$ cat config.mk
export PLATFORM = asap7
export DESIGN_NAME = alu_serial
export DESIGN_NICKNAME = d
export VERILOG_FILES = /design/src/rtl/alu_serial.sv
export SDC_FILE = /design/constraint.sdc
export NUM_CORES = 1
export LEC_CHECK = 0
export BUFFER_PORTS_ARGS = -buffer_cell BUFx2_ASAP7_75t_R
export CORE_MARGIN = 1
export CORE_UTILIZATION = 26
export CORNER = TC
export CTS_BUF_LIST = BUFx16f_ASAP7_75t_R
export CTS_CLUSTER_DIAMETER = 50
export DETAILED_ROUTE_END_ITERATION = 10
export SYNTH_ARGS = -nofsm -noshare
export SYNTH_HDL_FRONTEND = slang
export SYNTH_SLANG_ARGS = --single-unit
$ cat constraint.sdc
# times in ps, capacitances in fF
create_clock -name clk -period 610 [get_ports clk]
set_input_delay 91.5 -clock clk [delete_from_list [all_inputs] [get_ports clk]]
set_output_delay 91.5 -clock clk [all_outputs]
set_load 0.5 [all_outputs]
$ cat src/rtl/alu_serial.sv
// Multi-cycle ALU: WIDTH-bit add/sub/and/or evaluated CHUNK bits per cycle, carry held between chunks.
// Valid/ready on both sides; o and flags are registered when the last chunk completes.
//
// state | meaning
// IDLE  | in_ready=1, waiting for operands
// RUN   | one chunk per cycle, N cycles total
// DONE  | out_valid=1, result held until out_ready
module alu_serial #(
    parameter int WIDTH = 16,
    parameter int CHUNK = 4
) (
    input  logic             clk,
    input  logic             reset,
    input  logic             in_valid,
    output logic             in_ready,
    input  logic [1:0]       op,
    input  logic [WIDTH-1:0] i0,
    input  logic [WIDTH-1:0] i1,
    output logic             out_valid,
    input  logic             out_ready,
    output logic [WIDTH-1:0] o,
    output logic             cout,
    output logic             zero,
    output logic             neg,
    output logic             ovf
);
    localparam int N  = WIDTH / CHUNK;
    localparam int IW = (N > 1) ? $clog2(N) : 1;

    localparam logic [1:0] OP_SUB = 2'b01;
    localparam logic [1:0] OP_AND = 2'b10;
    localparam logic [1:0] OP_OR  = 2'b11;

    typedef enum logic [1:0] {IDLE, RUN, DONE} state_t;
    state_t state, state_nxt;

    logic [1:0]       op_q;
    logic [WIDTH-1:0] a_q, b_q, acc_q, acc_nxt;
    logic             carry_q;
    logic [IW-1:0]    idx_q;
    logic             last_chunk;
    logic             is_arith;
    logic [CHUNK-1:0] a_ch, b_ch, b_eff, r_ch;
    logic [CHUNK:0]   sum;
    logic             c_msb_in;

    assign last_chunk = (idx_q == IW'(N - 1));
    assign is_arith   = ~op_q[1];
    assign in_ready   = (state == IDLE);
    assign out_valid  = (state == DONE);

    // Operands shift right one chunk per cycle; the result fills in from the top.
    always_comb begin
        a_ch     = a_q[CHUNK-1:0];
        b_ch     = b_q[CHUNK-1:0];
        b_eff    = (op_q == OP_SUB) ? ~b_ch : b_ch;
        sum      = {1'b0, a_ch} + {1'b0, b_eff} + {{CHUNK{1'b0}}, carry_q};
        case (op_q)
            OP_AND:  r_ch = a_ch & b_ch;
            OP_OR:   r_ch = a_ch | b_ch;
            default: r_ch = sum[CHUNK-1:0];
        endcase
        c_msb_in = a_ch[CHUNK-1] ^ b_eff[CHUNK-1] ^ sum[CHUNK-1];
        acc_nxt  = (acc_q >> CHUNK) | (WIDTH'(r_ch) << (WIDTH - CHUNK));
    end

    always_ff @(posedge clk) begin
        if (reset) state <= IDLE;
        else       state <= state_nxt;
    end

    always_comb begin
        state_nxt = state;
        case (state)
            IDLE:    if (in_valid)   state_nxt = RUN;
            RUN:     if (last_chunk) state_nxt = DONE;
            DONE:    if (out_ready)  state_nxt = IDLE;
            default: state_nxt = IDLE;
        endcase
    end

    always_ff @(posedge clk) begin
        if (reset) begin
            op_q    <= '0;
            a_q     <= '0;
            b_q     <= '0;
            acc_q   <= '0;
            carry_q <= 1'b0;
            idx_q   <= '0;
            o       <= '0;
            cout    <= 1'b0;
            zero    <= 1'b0;
            neg     <= 1'b0;
            ovf     <= 1'b0;
        end else begin
            case (state)
                IDLE: if (in_valid) begin
                    op_q    <= op;
                    a_q     <= i0;
                    b_q     <= i1;
                    idx_q   <= '0;
                    carry_q <= (op == OP_SUB);
                end
                RUN: begin
                    a_q   <= a_q >> CHUNK;
                    b_q   <= b_q >> CHUNK;
                    acc_q <= acc_nxt;
                    idx_q <= idx_q + 1'b1;
                    if (is_arith) carry_q <= sum[CHUNK];
                    if (last_chunk) begin
                        idx_q <= '0;
                        o     <= acc_nxt;
                        zero  <= (acc_nxt == '0);
                        neg   <= acc_nxt[WIDTH-1];
                        cout  <= is_arith & sum[CHUNK];
                        ovf   <= is_arith & (c_msb_in ^ sum[CHUNK]);
                    end
                end
                default: ;
            endcase
        end
    end
endmodule

Word level (Yosys, flattened, before mapping). Index checks and enable logic that the tools add are counted.

Input bits: 38. Output and inout bits: 22. Word-level logic and storage cells: 60. Register bits after elaboration: 75.

Equality and inequality tests: 11. Reductions and logical operators: 8. Bitwise operators: 10. Mux-type cells: 16. $add $sub $neg: 3.

Operators by type and width (count): 16-bit one-hot mux with 2 select lines (2); 16-bit two-way mux (2); 16-bit zero test (1); 12-bit by 16-bit OR with 16-bit output (1); 2-bit two-way mux (5); 2-bit == test, second input constant (4); 4-bit one-hot mux with 2 select lines (1); 2-bit by 1-bit == test with 1-bit output, second input constant (3); 2-bit != test, second input constant (3); 2-bit one-hot mux with 3 select lines (1); 2-bit AND reduction (3); 3-bit AND reduction (2); 4-bit by 4-bit adder with 5-bit output (1); 5-bit by 1-bit adder with 5-bit output (1); 4-bit bitwise AND (1); 4-bit two-way mux (1); 4-bit NOT (1); 4-bit OR (1); 2-bit one-hot mux with 2 select lines (1); 1-bit XOR (3); 2-bit by 1-bit adder with 2-bit output, second input constant (1); 1-bit bitwise AND (2); 2-bit zero test (1); 1-bit two-way mux (2); 4 further kinds (4).

Longest topological paths before layout. Gate-level depths: netlist (run 1).

Depth after elaboration: 7. Mapped depth: 13. Mapped depth without buffers: 13.

Worst setup path after synthesis (run 1). OpenSTA, ideal clock, no wires.

Path kind: register -> register. Start point: register op_q[1]. End point: register zero. Path buffers: 1. Data arrival time: 437.4 ps. Period minus slack after synthesis: 455.2 ps. Setup time: 17.8 ps. Setup slack: 154.8 ps. Stages on the path, launching flop included: 14. Required time: 592.2 ps. Path through: DFFHQNx1 BUFx3 NAND2x1 XOR2x2 FAx1 OA21x2 AOI21x1 NOR3x1 FAx1 NAND2x1 OA21x2 AND2x2 AND4x1 OA21x2.

Longest elaborated chain between the ends: 7.

RTL lines: start, declared (RTL line 37) `logic [1:0] op_q;`; start signal, assigned (RTL line 98) `op_q <= op;`; 2-bit by 1-bit == test with 1-bit output (RTL line 56) `b_eff = (op_q == OP_SUB) ? ~b_ch : b_ch;`; 4-bit two-way mux (RTL line 56); 4-bit by 4-bit adder with 5-bit output (RTL line 57) `sum = {1'b0, a_ch} + {1'b0, b_eff} + {{CHUNK{1'b0}}, carry_q};`; 5-bit by 1-bit adder with 5-bit output (RTL line 57); 4-bit one-hot mux with 2 select lines * (RTL line 58) `case (op_q)`; 12-bit by 16-bit OR with 16-bit output * (RTL line 64) `acc_nxt = (acc_q >> CHUNK) | (WIDTH'(r_ch) << (WIDTH - CHUNK));`; 16-bit zero test * (RTL line 113) `zero <= (acc_nxt == '0);`; end signal, assigned (RTL line 113); end, declared (RTL line 23) `output logic zero,`.

Mark *: on every way between the ends. The rest lies on a longest branch, timed or not. A chain may end at the register's enable or synchronous reset.

Worst setup path after layout (run 1).
Start point: register op_q[0]. End point: register zero.

The elaborated chain is that of the path after synthesis.

==> results of run 1 <==
-- sequential cells by signal (all words and copies together) (netlist names), 2 cells and up --
name	cells
a_q	16
b_q	16
o	16
acc_q	12
idx_q	2
op_q	2
state	2
-- synth_stat cells --
| cell type | n | area, um2 |
|---|---|---|
| OR2x2 | 1 | 0.08748 |
| AO31x2 | 1 | 0.2333 |
| AO32x1 | 8 | 0.9331 |
| XNOR2x2 | 3 | 0.4811 |
| NOR2x1 | 7 | 0.6124 |
| AND2x2 | 12 | 1.050 |
| AND5x1 | 2 | 0.2333 |
| XOR2x2 | 1 | 0.1604 |
| AO221x2 | 1 | 0.1604 |
| INVx2 | 1 | 0.05832 |
| INVx3 | 1 | 0.07290 |
| DFFHQNx1 | 70 | 20.41 |
| MAJx2 | 1 | 0.1312 |
| BUFx2 | 25 | 1.823 |
| AND3x1 | 9 | 0.7873 |
| AO21x1 | 10 | 0.8748 |
| NOR3x1 | 2 | 0.3208 |
| OA31x2 | 2 | 0.4374 |
| INVx1 | 46 | 2.012 |
| NAND2x1 | 56 | 4.899 |
| OAI21x1 | 1 | 0.1166 |
| AOI21x1 | 4 | 0.4666 |
| AOI211x1 | 26 | 4.549 |
| AOI221x1 | 1 | 0.2041 |
| AO221x1 | 1 | 0.1458 |
| OA21x2 | 12 | 1.225 |
| AND4x1 | 5 | 0.5103 |
| OR3x1 | 4 | 0.3499 |
| OA211x2 | 53 | 6.182 |
| BUFx3 | 4 | 0.3499 |
| NAND2x2 | 1 | 0.1458 |
| FAx1 | 3 | 0.6124 |
| OR5x1 | 1 | 0.1166 |
-- through the flow --
step	instances	utilization [%]	area, um2
2_1_floorplan	375	-	50.75
3_3_place_gp	510	29.25	56.12
3_5_place_dp	510	29.25	56.12
4_1_cts	526	31.02	59.52
5_1_grt	526	31.02	59.52
6_report	526	31.02	59.52
-- worst max-delay path, cell delays in order (launching register included) --
cell and delay (ps):
DFFHQNx1 87, INVx1 46, NAND2x1 26, XOR2x2 43, FAx1 36, OA21x2 39
AOI21x1 19, NOR3x1 23, FAx1 68, NAND2x1 18, OA21x2 31, AND2x2 21
AND4x1 30, OA21x2 22
-- power groups by stage --
stage / clock network (mW) / registers, mW / logic, mW
finish: 0.168 / 0.158 / 0.0636
global placement: 0 / 0.161 / 0.0629
floorplan: 0 / 0.158 / 0.0568
detailed placement: 0 / 0.161 / 0.0635
global route: 0.174 / 0.159 / 0.0672
CTS: 0.170 / 0.158 / 0.0638
-- routing by layer --
| layer | routed length (um) | global-route usage (%) | vias to the layer above | share of wire (%) |
|---|---|---|---|---|
| M7 | 0 | 0 | - | 0 |
| M6 | 0 | 0 | 0 | 0 |
| M5 | 31 | 1.475 | 0 | 3.2 |
| M4 | 79 | 2.389 | 27 | 8.2 |
| M3 | 425 | 8.002 | 137 | 44 |
| M2 | 431 | 11.29 | 1870 | 45 |
| M1 | - | - | 1392 | - |
-- cell usage in the layout, fill, tap and decap left out, types with 4 or more instances in the layout --
master and instances:
AND2x2 12, AND3x1 9, AND4x1 5, AO21x1 10
AO32x1 8, AOI211x1 26, AOI21x1 4, BUFx16f 9
BUFx2 59, DFFHQNx1 70, INVx1 46, INVx2 6
NAND2x1 56, NOR2x1 7, OA211x2 53, OA21x2 12
OR3x1 4
-- cells by family after synthesis --
group                    after synthesis
XOR/XNOR                               4
AND/OR/NAND/NOR                      100
AO/OA/AOI/OAI                        120
flip-flops                            70
buffers and inverters                 77
adder cells (fa/ha/maj)                4
-- area by class of cell --
class | instances | area [um2]
clock buffers | 9 | 2.887
multi-input cells | 228 | 26.03
well taps | 102 | 2.974
inverters | 48 | 2.143
fillers | 885 | 132.3
repair buffers | 62 | 4.564
clock inverters | 7 | 0.5103
flip-flops and latches | 70 | 20.41
-- worst paths after layout --
path | cells after the start | start | end | slack (ps)
max | 13 | op_q[0] | zero | 84
min reg2reg | 1 | a_q[11] | a_q[11] | 57
max reg2reg | 13 | op_q[0] | zero | 84
min | 1 | a_q[11] | a_q[11] | 57
==> qor.txt, run 1 <==
Sw Pwr - 0.1044 mW
Hold bufs inserted after CTS - 0
Clock sink count - 70
Hold_ws - 57.28 ps
Avg Cell Area, Syn - 0.1353 um2
Avg Vias per Cell - 6.513
Relative slew margins - 18.71%
Worst min-delay path category - flop to flop
Total power - 0.3896 mW
WS Path Type - flop to flop
Detailed Route WL - 967 um
Core area - 191.8 um2
Antenna cells - 0
Fin nets - 460
DR DRC count - 0
Crit Path Max Fanout - 13
Die width - 15.97 um
Post-DRT Antenna Nets - 0
Internal - 0.2851 mW
Worst Setup End Kind - flop
Clock Latency Late Sink - 47 ps
Outcome - completed
Hold Fails Final Rpt - 0
Lkg Pwr - 49.00 nW
PD cells - 6546 mW/mm2
Synth warn - 1
Worst vdd ir - 2271 uV
Max Clock Skew - 3.380 ps
GR Util All Layers - 4.694%
Maxcap violations - 0
Vias in the first global route - 3,309
Mapped Area - 50.75 um2
Max Transition Viols Final - 0
Comb power frac - 16.3%
RSZ-0062 raised after global routing - no
Total gr overflow - 0
PortBufs - 59
Root buffer cell - BUFx16f
Setup violators final - 0
Min cycle time layout - 526.3 ps
CTS tree - done
Inserted Clock Buffers - 9
Worst slack, placed - 85.28 ps
Die height - 15.97 um
Die area - 255.1 um2
Clk slew on worst S/H paths - 11 ps
XOR/XNOR share of the synthesized area - 1.264%
Post-CTS Repair Setup Buffers - 0
Cell row count - 51
Reg power frac - 40.6%
Gate Count Post-Synth - 375
H-tree lvl count - 3
I/O pins - 60
Gp weighted congestion - 0.5472
Seq/Total Area, Yosys - 40.22%
Initial Utilization - 26.46%
First-pass GRT wire length - 1576 um
Max clock buf depth - 2
Share of cells above drive strength 1 - 39.62%
DR pass1 iterations - 3
Post-synthesis adder-cell area fraction - 1.465%
Worst EP arrival - 558 ps
Largest net degree at the start of global routing - 51
Layout area overhead - 17.27%
Clock share of power - 43.1%
Compound-cell area share of the yosys netlist - 30.59%
CP Launch Type - flop
Simple-gate share of the synthesized area - 17.95%
Register bit total from synthesis - 70
Combinational family with the most area after synthesis - compound AO/OA/AOI/OAI gates
Iter 0 DRT Violations - 154
Via Count - 3,426
Setup_tns - 0 ps
DPL Wire Length - 686.8 um
Worst-Margin Slew - 260.1 ps
Post-cts resize count - 0
Worst EP required - 642 ps
Unique cell type count in the Yosys netlist - 33
Final worst setup slack - 83.65 ps
Avg WL per Cell - 1.838 um
Sw frac - 26.80%
Max Freq - 1900 MHz
Final Cycle Share - 86.29%
Syn Nets - 416
Note: power is estimated with default switching activity, not from simulation.
==> run 2, diff against run 1 <==
Settings changed: CELL_PAD_IN_SITES_DETAIL_PLACEMENT set to 1, CELL_PAD_IN_SITES_GLOBAL_PLACEMENT set to 1, PLACE_DENSITY_LB_ADDON set to 0.1.
==> run 2 against run 1 <==
Register-to-register slack improved by 13 ps. Combinational power is 2% higher. Power up 9.1%. Sequential share of layout area decreased by 0.57 points. Sequential cell count did not move. Non-clock buffer count rose by 3. Sequential power barely moved. Core utilization increased by 0.52 points. First-iteration DRC count decreased by 43%. Largest cell class unchanged. Largest power group unchanged.
==> qor.txt, run 2 (synthesis results as in run 1) <==
Antenna cells - 0 (unchanged)
GR Util All Layers - 5.431% (+0.74 points)
Die height - 15.97 um (unchanged)
Vias in the first global route - 3,362 (+1.6%)
Post-CTS Repair Setup Buffers - 0 (unchanged)
Fin nets - 463 (+0.65%)
Worst EP required - 644 ps (+2 ps)
Inserted Clock Buffers - 9 (unchanged)
Worst Setup End Kind - flop
Sw frac - 25.49% (-1.3 points)
Setup_tns - 0 ps (unchanged)
Fillers - 1,035 (+17%)
Max Transition Viols Final - 0 (unchanged)
Internal - 0.3166 mW (+11%)
Avg WL per Cell - 2.095 um (+14%)
First-pass GRT wire length - 1772 um (+12%)
Via Count - 3,346 (-2.3%)
CTS tree - done
Hold Fails Final Rpt - 0 (unchanged)
Root buffer cell - BUFx16f
PD cells - 7023 mW/mm2 (+7.3%)
Reg power frac - 37.1% (-3.5 points)
Avg Vias per Cell - 6.337 (-2.7%)
Die width - 15.97 um (unchanged)
I/O pins - 60 (unchanged)
Share of cells above drive strength 1 - 39.91% (+0.28 points)
Highest-count cells in the layout ignoring fill and taps - DFFHQNx1 (70), BUFx2 (59), NAND2x1 (56)
Worst EP arrival - 548 ps (-11 ps)
Clock Latency Late Sink - 48 ps (about the same)
Gp weighted congestion - 0.5126 (-6.3%)
H-tree lvl count - 3 (unchanged)
Top Registers - a_q (16), b_q (16), o (16)
Clock sink count - 70 (unchanged)
DPL Wire Length - 785.9 um (+14%)
Relative slew margins - 37.47% (+19 points)
Max clock buf depth - 2 (unchanged)
Initial Utilization - 26.46% (unchanged)
Layout area overhead - 19.25%
Clk slew on worst S/H paths - 11 ps (about the same)
Outcome - completed
Total power - 0.4251 mW (+9.1%)
DR pass1 iterations - 3 (unchanged)
CP Launch Type - flop
Core area - 191.8 um2 (unchanged)
Largest net degree at the start of global routing - 41 (-20%)
DR DRC count - 0 (unchanged)
RSZ-0062 raised after global routing - no
Comb power frac - 15.3% (-1.0 points)
Maxcap violations - 0 (unchanged)
Max Freq - 1947 MHz (+2.5%)
Hold_ws - 57.38 ps (+0.1063 ps)
Crit Path Max Fanout - 13 (unchanged)
Worst vdd ir - 1922 uV (-15%)
Final Cycle Share - 84.21% (-2.1 points)
Clock share of power - 47.7% (+4.6 points)
Cell row count - 51 (unchanged)
Worst-Margin Slew - 200.1 ps (-60.04 ps)
Worst slack, placed - 90.11 ps (+4.829 ps)
Max Clock Skew - 4.372 ps (+0.9923 ps)
Iter 0 DRT Violations - 88 (-43%)
Sw Pwr - 0.1084 mW (+3.8%)
Post-cts resize count - 0 (unchanged)
Min cycle time layout - 513.7 ps (-12.65 ps)
Worst min-delay path category - flop to flop
PortBufs - 59 (unchanged)
Die area - 255.1 um2 (unchanged)
Final worst setup slack - 96.30 ps (+12.65 ps)
WS Path Type - flop to flop
Setup violators final - 0 (unchanged)
Hold bufs inserted after CTS - 0 (unchanged)
Commonest non-fill, non-tap cell in the layout - DFFHQNx1
Total gr overflow - 0 (unchanged)
Detailed Route WL - 1106 um (+14%)
Post-DRT Antenna Nets - 0 (unchanged)
Lkg Pwr - 50.73 nW (+3.5%)
[run 2: cell types whose count changed in the layout (fill, tap and decap cells not counted)]
cell and delta:
BUFx16f +3, BUFx3 +2, BUFx6f +1, INVx2 -3, INVx5 -1
[run 2: power by group through the flow]
stage          registers (mW)  clock network (mW)  logic [mW]
3_5_place_dp            0.161                   0      0.0656
2_1_floorplan           0.158                   0      0.0568
3_3_place_gp            0.161                   0      0.0656
4_1_cts                 0.158               0.205      0.0658
5_1_grt                 0.158               0.210      0.0690
6_report                0.158               0.203      0.0649
[run 2: path summary, 6_finish.rpt]
kind	from	cells past startpoint	end	slack, ps
max	op_q[0]	13	zero	96
min	a_q[8]	1	a_q[8]	57
max reg2reg	op_q[0]	13	zero	96
min reg2reg	a_q[8]	1	a_q[8]	57
[run 2: area by class of cell]
type / instances / area [um2] / share of cell area [%]
Tap cell: 102 / 2.974 / 4.914
Inverter: 48 / 2.143 / 3.541
Timing Repair Buffer: 65 / 4.884 / 8.070
Clock buffer: 12 / 3.849 / 6.360
Clock inverter: 3 / 0.2333 / 0.3854
Sequential cell: 70 / 20.41 / 33.73
Multi-Input combinational cell: 228 / 26.03 / 43.00
[run 2: worst max-delay path: stages, from the launching register on]
cell	delay [ps]
DFFHQNx1	88
INVx1	46
NAND2x1	26
XOR2x2	41
FAx1	35
OA21x2	38
AOI21x1	19
NOR3x1	23
FAx1	66
NAND2x1	17
OA21x2	28
AND2x2	21
AND4x1	29
OA21x2	21
[run 2: per-layer routing]
layer  global-route usage, %  wire length [um]  up-vias
M7                         0                 0        -
M6                         0                 0        0
M5                     2.009                34        0
M4                     1.830                57       31
M3                     9.814               498      107
M2                     13.01               515     1811
M1                         -                 -     1397
[run 2: through the flow]
stage | instance area, um2 | std cells | util (%)
floorplan | 50.75 | 375 | -
global placement | 56.44 | 513 | 29.42
detailed placement | 56.44 | 513 | 29.42
CTS | 60.52 | 528 | 31.55
global route | 60.52 | 528 | 31.55
finish | 60.52 | 528 | 31.55
==> run 3, diff against run 2 <==
Clock period 610 ps to 510 ps, I/O delays scaled along.
==> run 3 against run 2 <==
Clock power up 12%. Die area unchanged. Final area about the same. Count of clock-buffer cells in the layout down 1. Core utilization about the same. Worst setup slack worse by 41 ps. First-iteration DRC count down 4.5%. Power up 16%. Fmax up 13%. Final cell count up 0.76%.
==> qor.txt, run 3 (synthesis results as in run 1) <==
Share of cells above drive strength 1 - 40.00% (+0.094 points)
Clock sink count - 70 (unchanged)
PortBufs - 59 (unchanged)
Die area - 255.1 um2 (unchanged)
Crit Path Max Fanout - 5 (-8)
Vias in the first global route - 3,481 (+3.5%)
Internal - 0.3668 mW (+16%)
Routed M4 length - 69 um (+21%)
Worst vdd ir - 2066 uV (+7.5%)
I/O pins - 60 (unchanged)
DR WL M3 - 506 um (+1.6%)
GR Util All Layers - 5.431% (unchanged)
Detailed Route WL - 1125 um (+1.7%)
CTS tree - done
Critical Path Sink - zero
Critical register-to-register path startpoint - op_q[0]
Clk slew on worst S/H paths - 11 ps (about the same)
DR DRC count - 0 (unchanged)
Maxcap violations - 0 (unchanged)
Largest net degree at the start of global routing - 38 (-7.3%)
Avg Vias per Cell - 6.449 (+1.8%)
Highest-count cells in the layout ignoring fill and taps - DFFHQNx1 (70), BUFx2 (59), NAND2x1 (56)
DR pass1 iterations - 3 (unchanged)
Core Util, Final - 31.57% (about the same)
Commonest non-fill, non-tap cell in the layout - DFFHQNx1
H-tree lvl count - 3 (unchanged)
Fin nets - 466 (+0.65%)
First-pass GRT wire length - 1762 um (-0.56%)
Critical Path Most Common Cell - OA21x2
Die width - 15.97 um (unchanged)
Via Count - 3,431 (+2.5%)
Cell chain of the critical path - INVx1, NAND2x1, XOR2x2, FAx1, OA21x2, AOI21x1, NOR3x1, FAx1, NAND2x1, OA21x2, AND2x2, AND4x1, OA21x2
Crit path from - op_q[0]
CP max-delay cell - FAx1
R2R depth - 13 (unchanged)
CP Launch Type - flop
Hold bufs inserted after CTS - 0 (unchanged)
Sw frac - 25.88% (+0.38 points)
Max Clock Skew - 3.583 ps (-0.7886 ps)
FF-to-FF setup slack - 55 ps (-41 ps)
Final non-filler cell total - 532 (+0.76%)
Setup violators final - 0 (unchanged)
Initial Utilization - 26.46% (unchanged)
Worst EP arrival - 489 ps (-59 ps)
Post-DRT Antenna Nets - 0 (unchanged)
Iter 0 DRT Violations - 84 (-4.5%)
Hold Fails Final Rpt - 0 (unchanged)
Avg WL per Cell - 2.115 um (+0.95%)
Placed Cells - 516 (+0.58%)
Max Transition Viols Final - 0 (unchanged)
Final Instance Area - 60.57 um2 (about the same)
Sw Pwr - 0.1281 mW (+18%)
Outcome - completed
Antenna cells - 0 (unchanged)
Inserted Clock Buffers - 9 (unchanged)
Relative slew margins - 51.66% (+14 points)
Post-cts resize count - 0 (unchanged)
Comb power frac - 15.9% (+0.6 points)
Worst min-delay path category - input pin to flop
RSZ-0062 raised after global routing - no
Final Cycle Share - 89.24% (+5.0 points)
CP max stage delay - 66 ps (-22 ps)
R2R Path End - zero
Fillers - 1,035 (unchanged)
Lkg Pwr - 50.76 nW (about the same)
Total gr overflow - 0 (unchanged)
Min cycle time layout - 455.1 ps (-58.57 ps)
PD cells - 8171 mW/mm2 (+16%)
Clock share of power - 46.1% (-1.6 points)
Cell row count - 51 (unchanged)
WS Path Type - flop to flop
Setup_tns - 0 ps (unchanged)
Clock Latency Late Sink - 48 ps (about the same)
Root buffer cell - BUFx16f
Gp weighted congestion - 0.5094 (-0.62%)
Top Registers - a_q (16), b_q (16), o (16)
Layout area overhead - 19.33% (about the same)
Worst Setup End Kind - flop
Post-CTS Repair Setup Buffers - 0 (unchanged)
Max clock buf depth - 2 (unchanged)
DPL Wire Length - 788.4 um (+0.32%)
Die height - 15.97 um (unchanged)
Reg power frac - 38.0% (+0.9 points)
Max Freq - 2197 MHz (+13%)
M2 Routed Length - 512 um (-0.58%)
Core area - 191.8 um2 (unchanged)
Placed inst area - 56.70 um2 (+0.46%)
Worst hold stages - 3 (+2)
Worst EP required - 544 ps (-100 ps)
Worst-Margin Slew - 154.7 ps (-45.39 ps)
==> run 3: through the flow <==
stage / setup slack, ps / hold slack, ps / total power [mW]
global placement: 60.20 / 57.30 / 0.2713
floorplan: 54.77 / 55.42 / 0.2575
global route: 35.96 / 56.06 / 0.5110
CTS: 53.24 / 55.18 / 0.5004
finish: 54.88 / 57.04 / 0.4949
detailed placement: 49.74 / 57.51 / 0.2715
==> run 3: critical path, delay by kind of cell, from the launching register on <==
kind	cells	cell delay, ps
AND/OR/NAND/NOR	5	114
flip-flops	1	52
adder cells (fa/ha/maj)	2	100
buffers and inverters	1	28
XOR/XNOR	1	40
AO/OA/AOI/OAI	4	106
==> run 3: cell type report <==
cell class	count	area (um2)	share of cell area (%)
clock buffer	11	3.528	5.826
clock inverter	5	0.3353	0.5537
inverter	48	2.143	3.539
multi-input combinational	228	26.03	42.97
sequential	70	20.41	33.70
tap	102	2.974	4.911
timing repair buffer	68	5.147	8.498
==> run 3: power by group through the flow <==
| stage | combinational, mW | clock [mW] | sequential [mW] |
|---|---|---|---|
| 2_1_floorplan | 0.0680 | 0 | 0.190 |
| 3_3_place_gp | 0.0794 | 0 | 0.192 |
| 3_5_place_dp | 0.0796 | 0 | 0.192 |
| 4_1_cts | 0.0797 | 0.232 | 0.188 |
| 5_1_grt | 0.0835 | 0.239 | 0.189 |
| 6_report | 0.0786 | 0.228 | 0.188 |
==> run 3: per-layer routing <==
metal,up-vias,track usage (%),share of wire [%]
M7,-,0,0
M6,0,0,0
M5,0,2.119,3.2
M4,33,2.072,6.1
M3,118,9.954,45
M2,1876,12.53,46
M1,1404,-,-
==> run 3: how the worst min path moves through the flow <==
stage          startpoint       end  slack, ps
4_1_cts         out_ready  state[1]         55
5_1_grt         out_ready  state[1]         56
6_report        out_ready  state[1]         57
3_3_place_gp       b_q[4]    b_q[4]         57
2_1_floorplan     a_q[10]   a_q[10]         55
3_5_place_dp      a_q[10]   a_q[10]         58
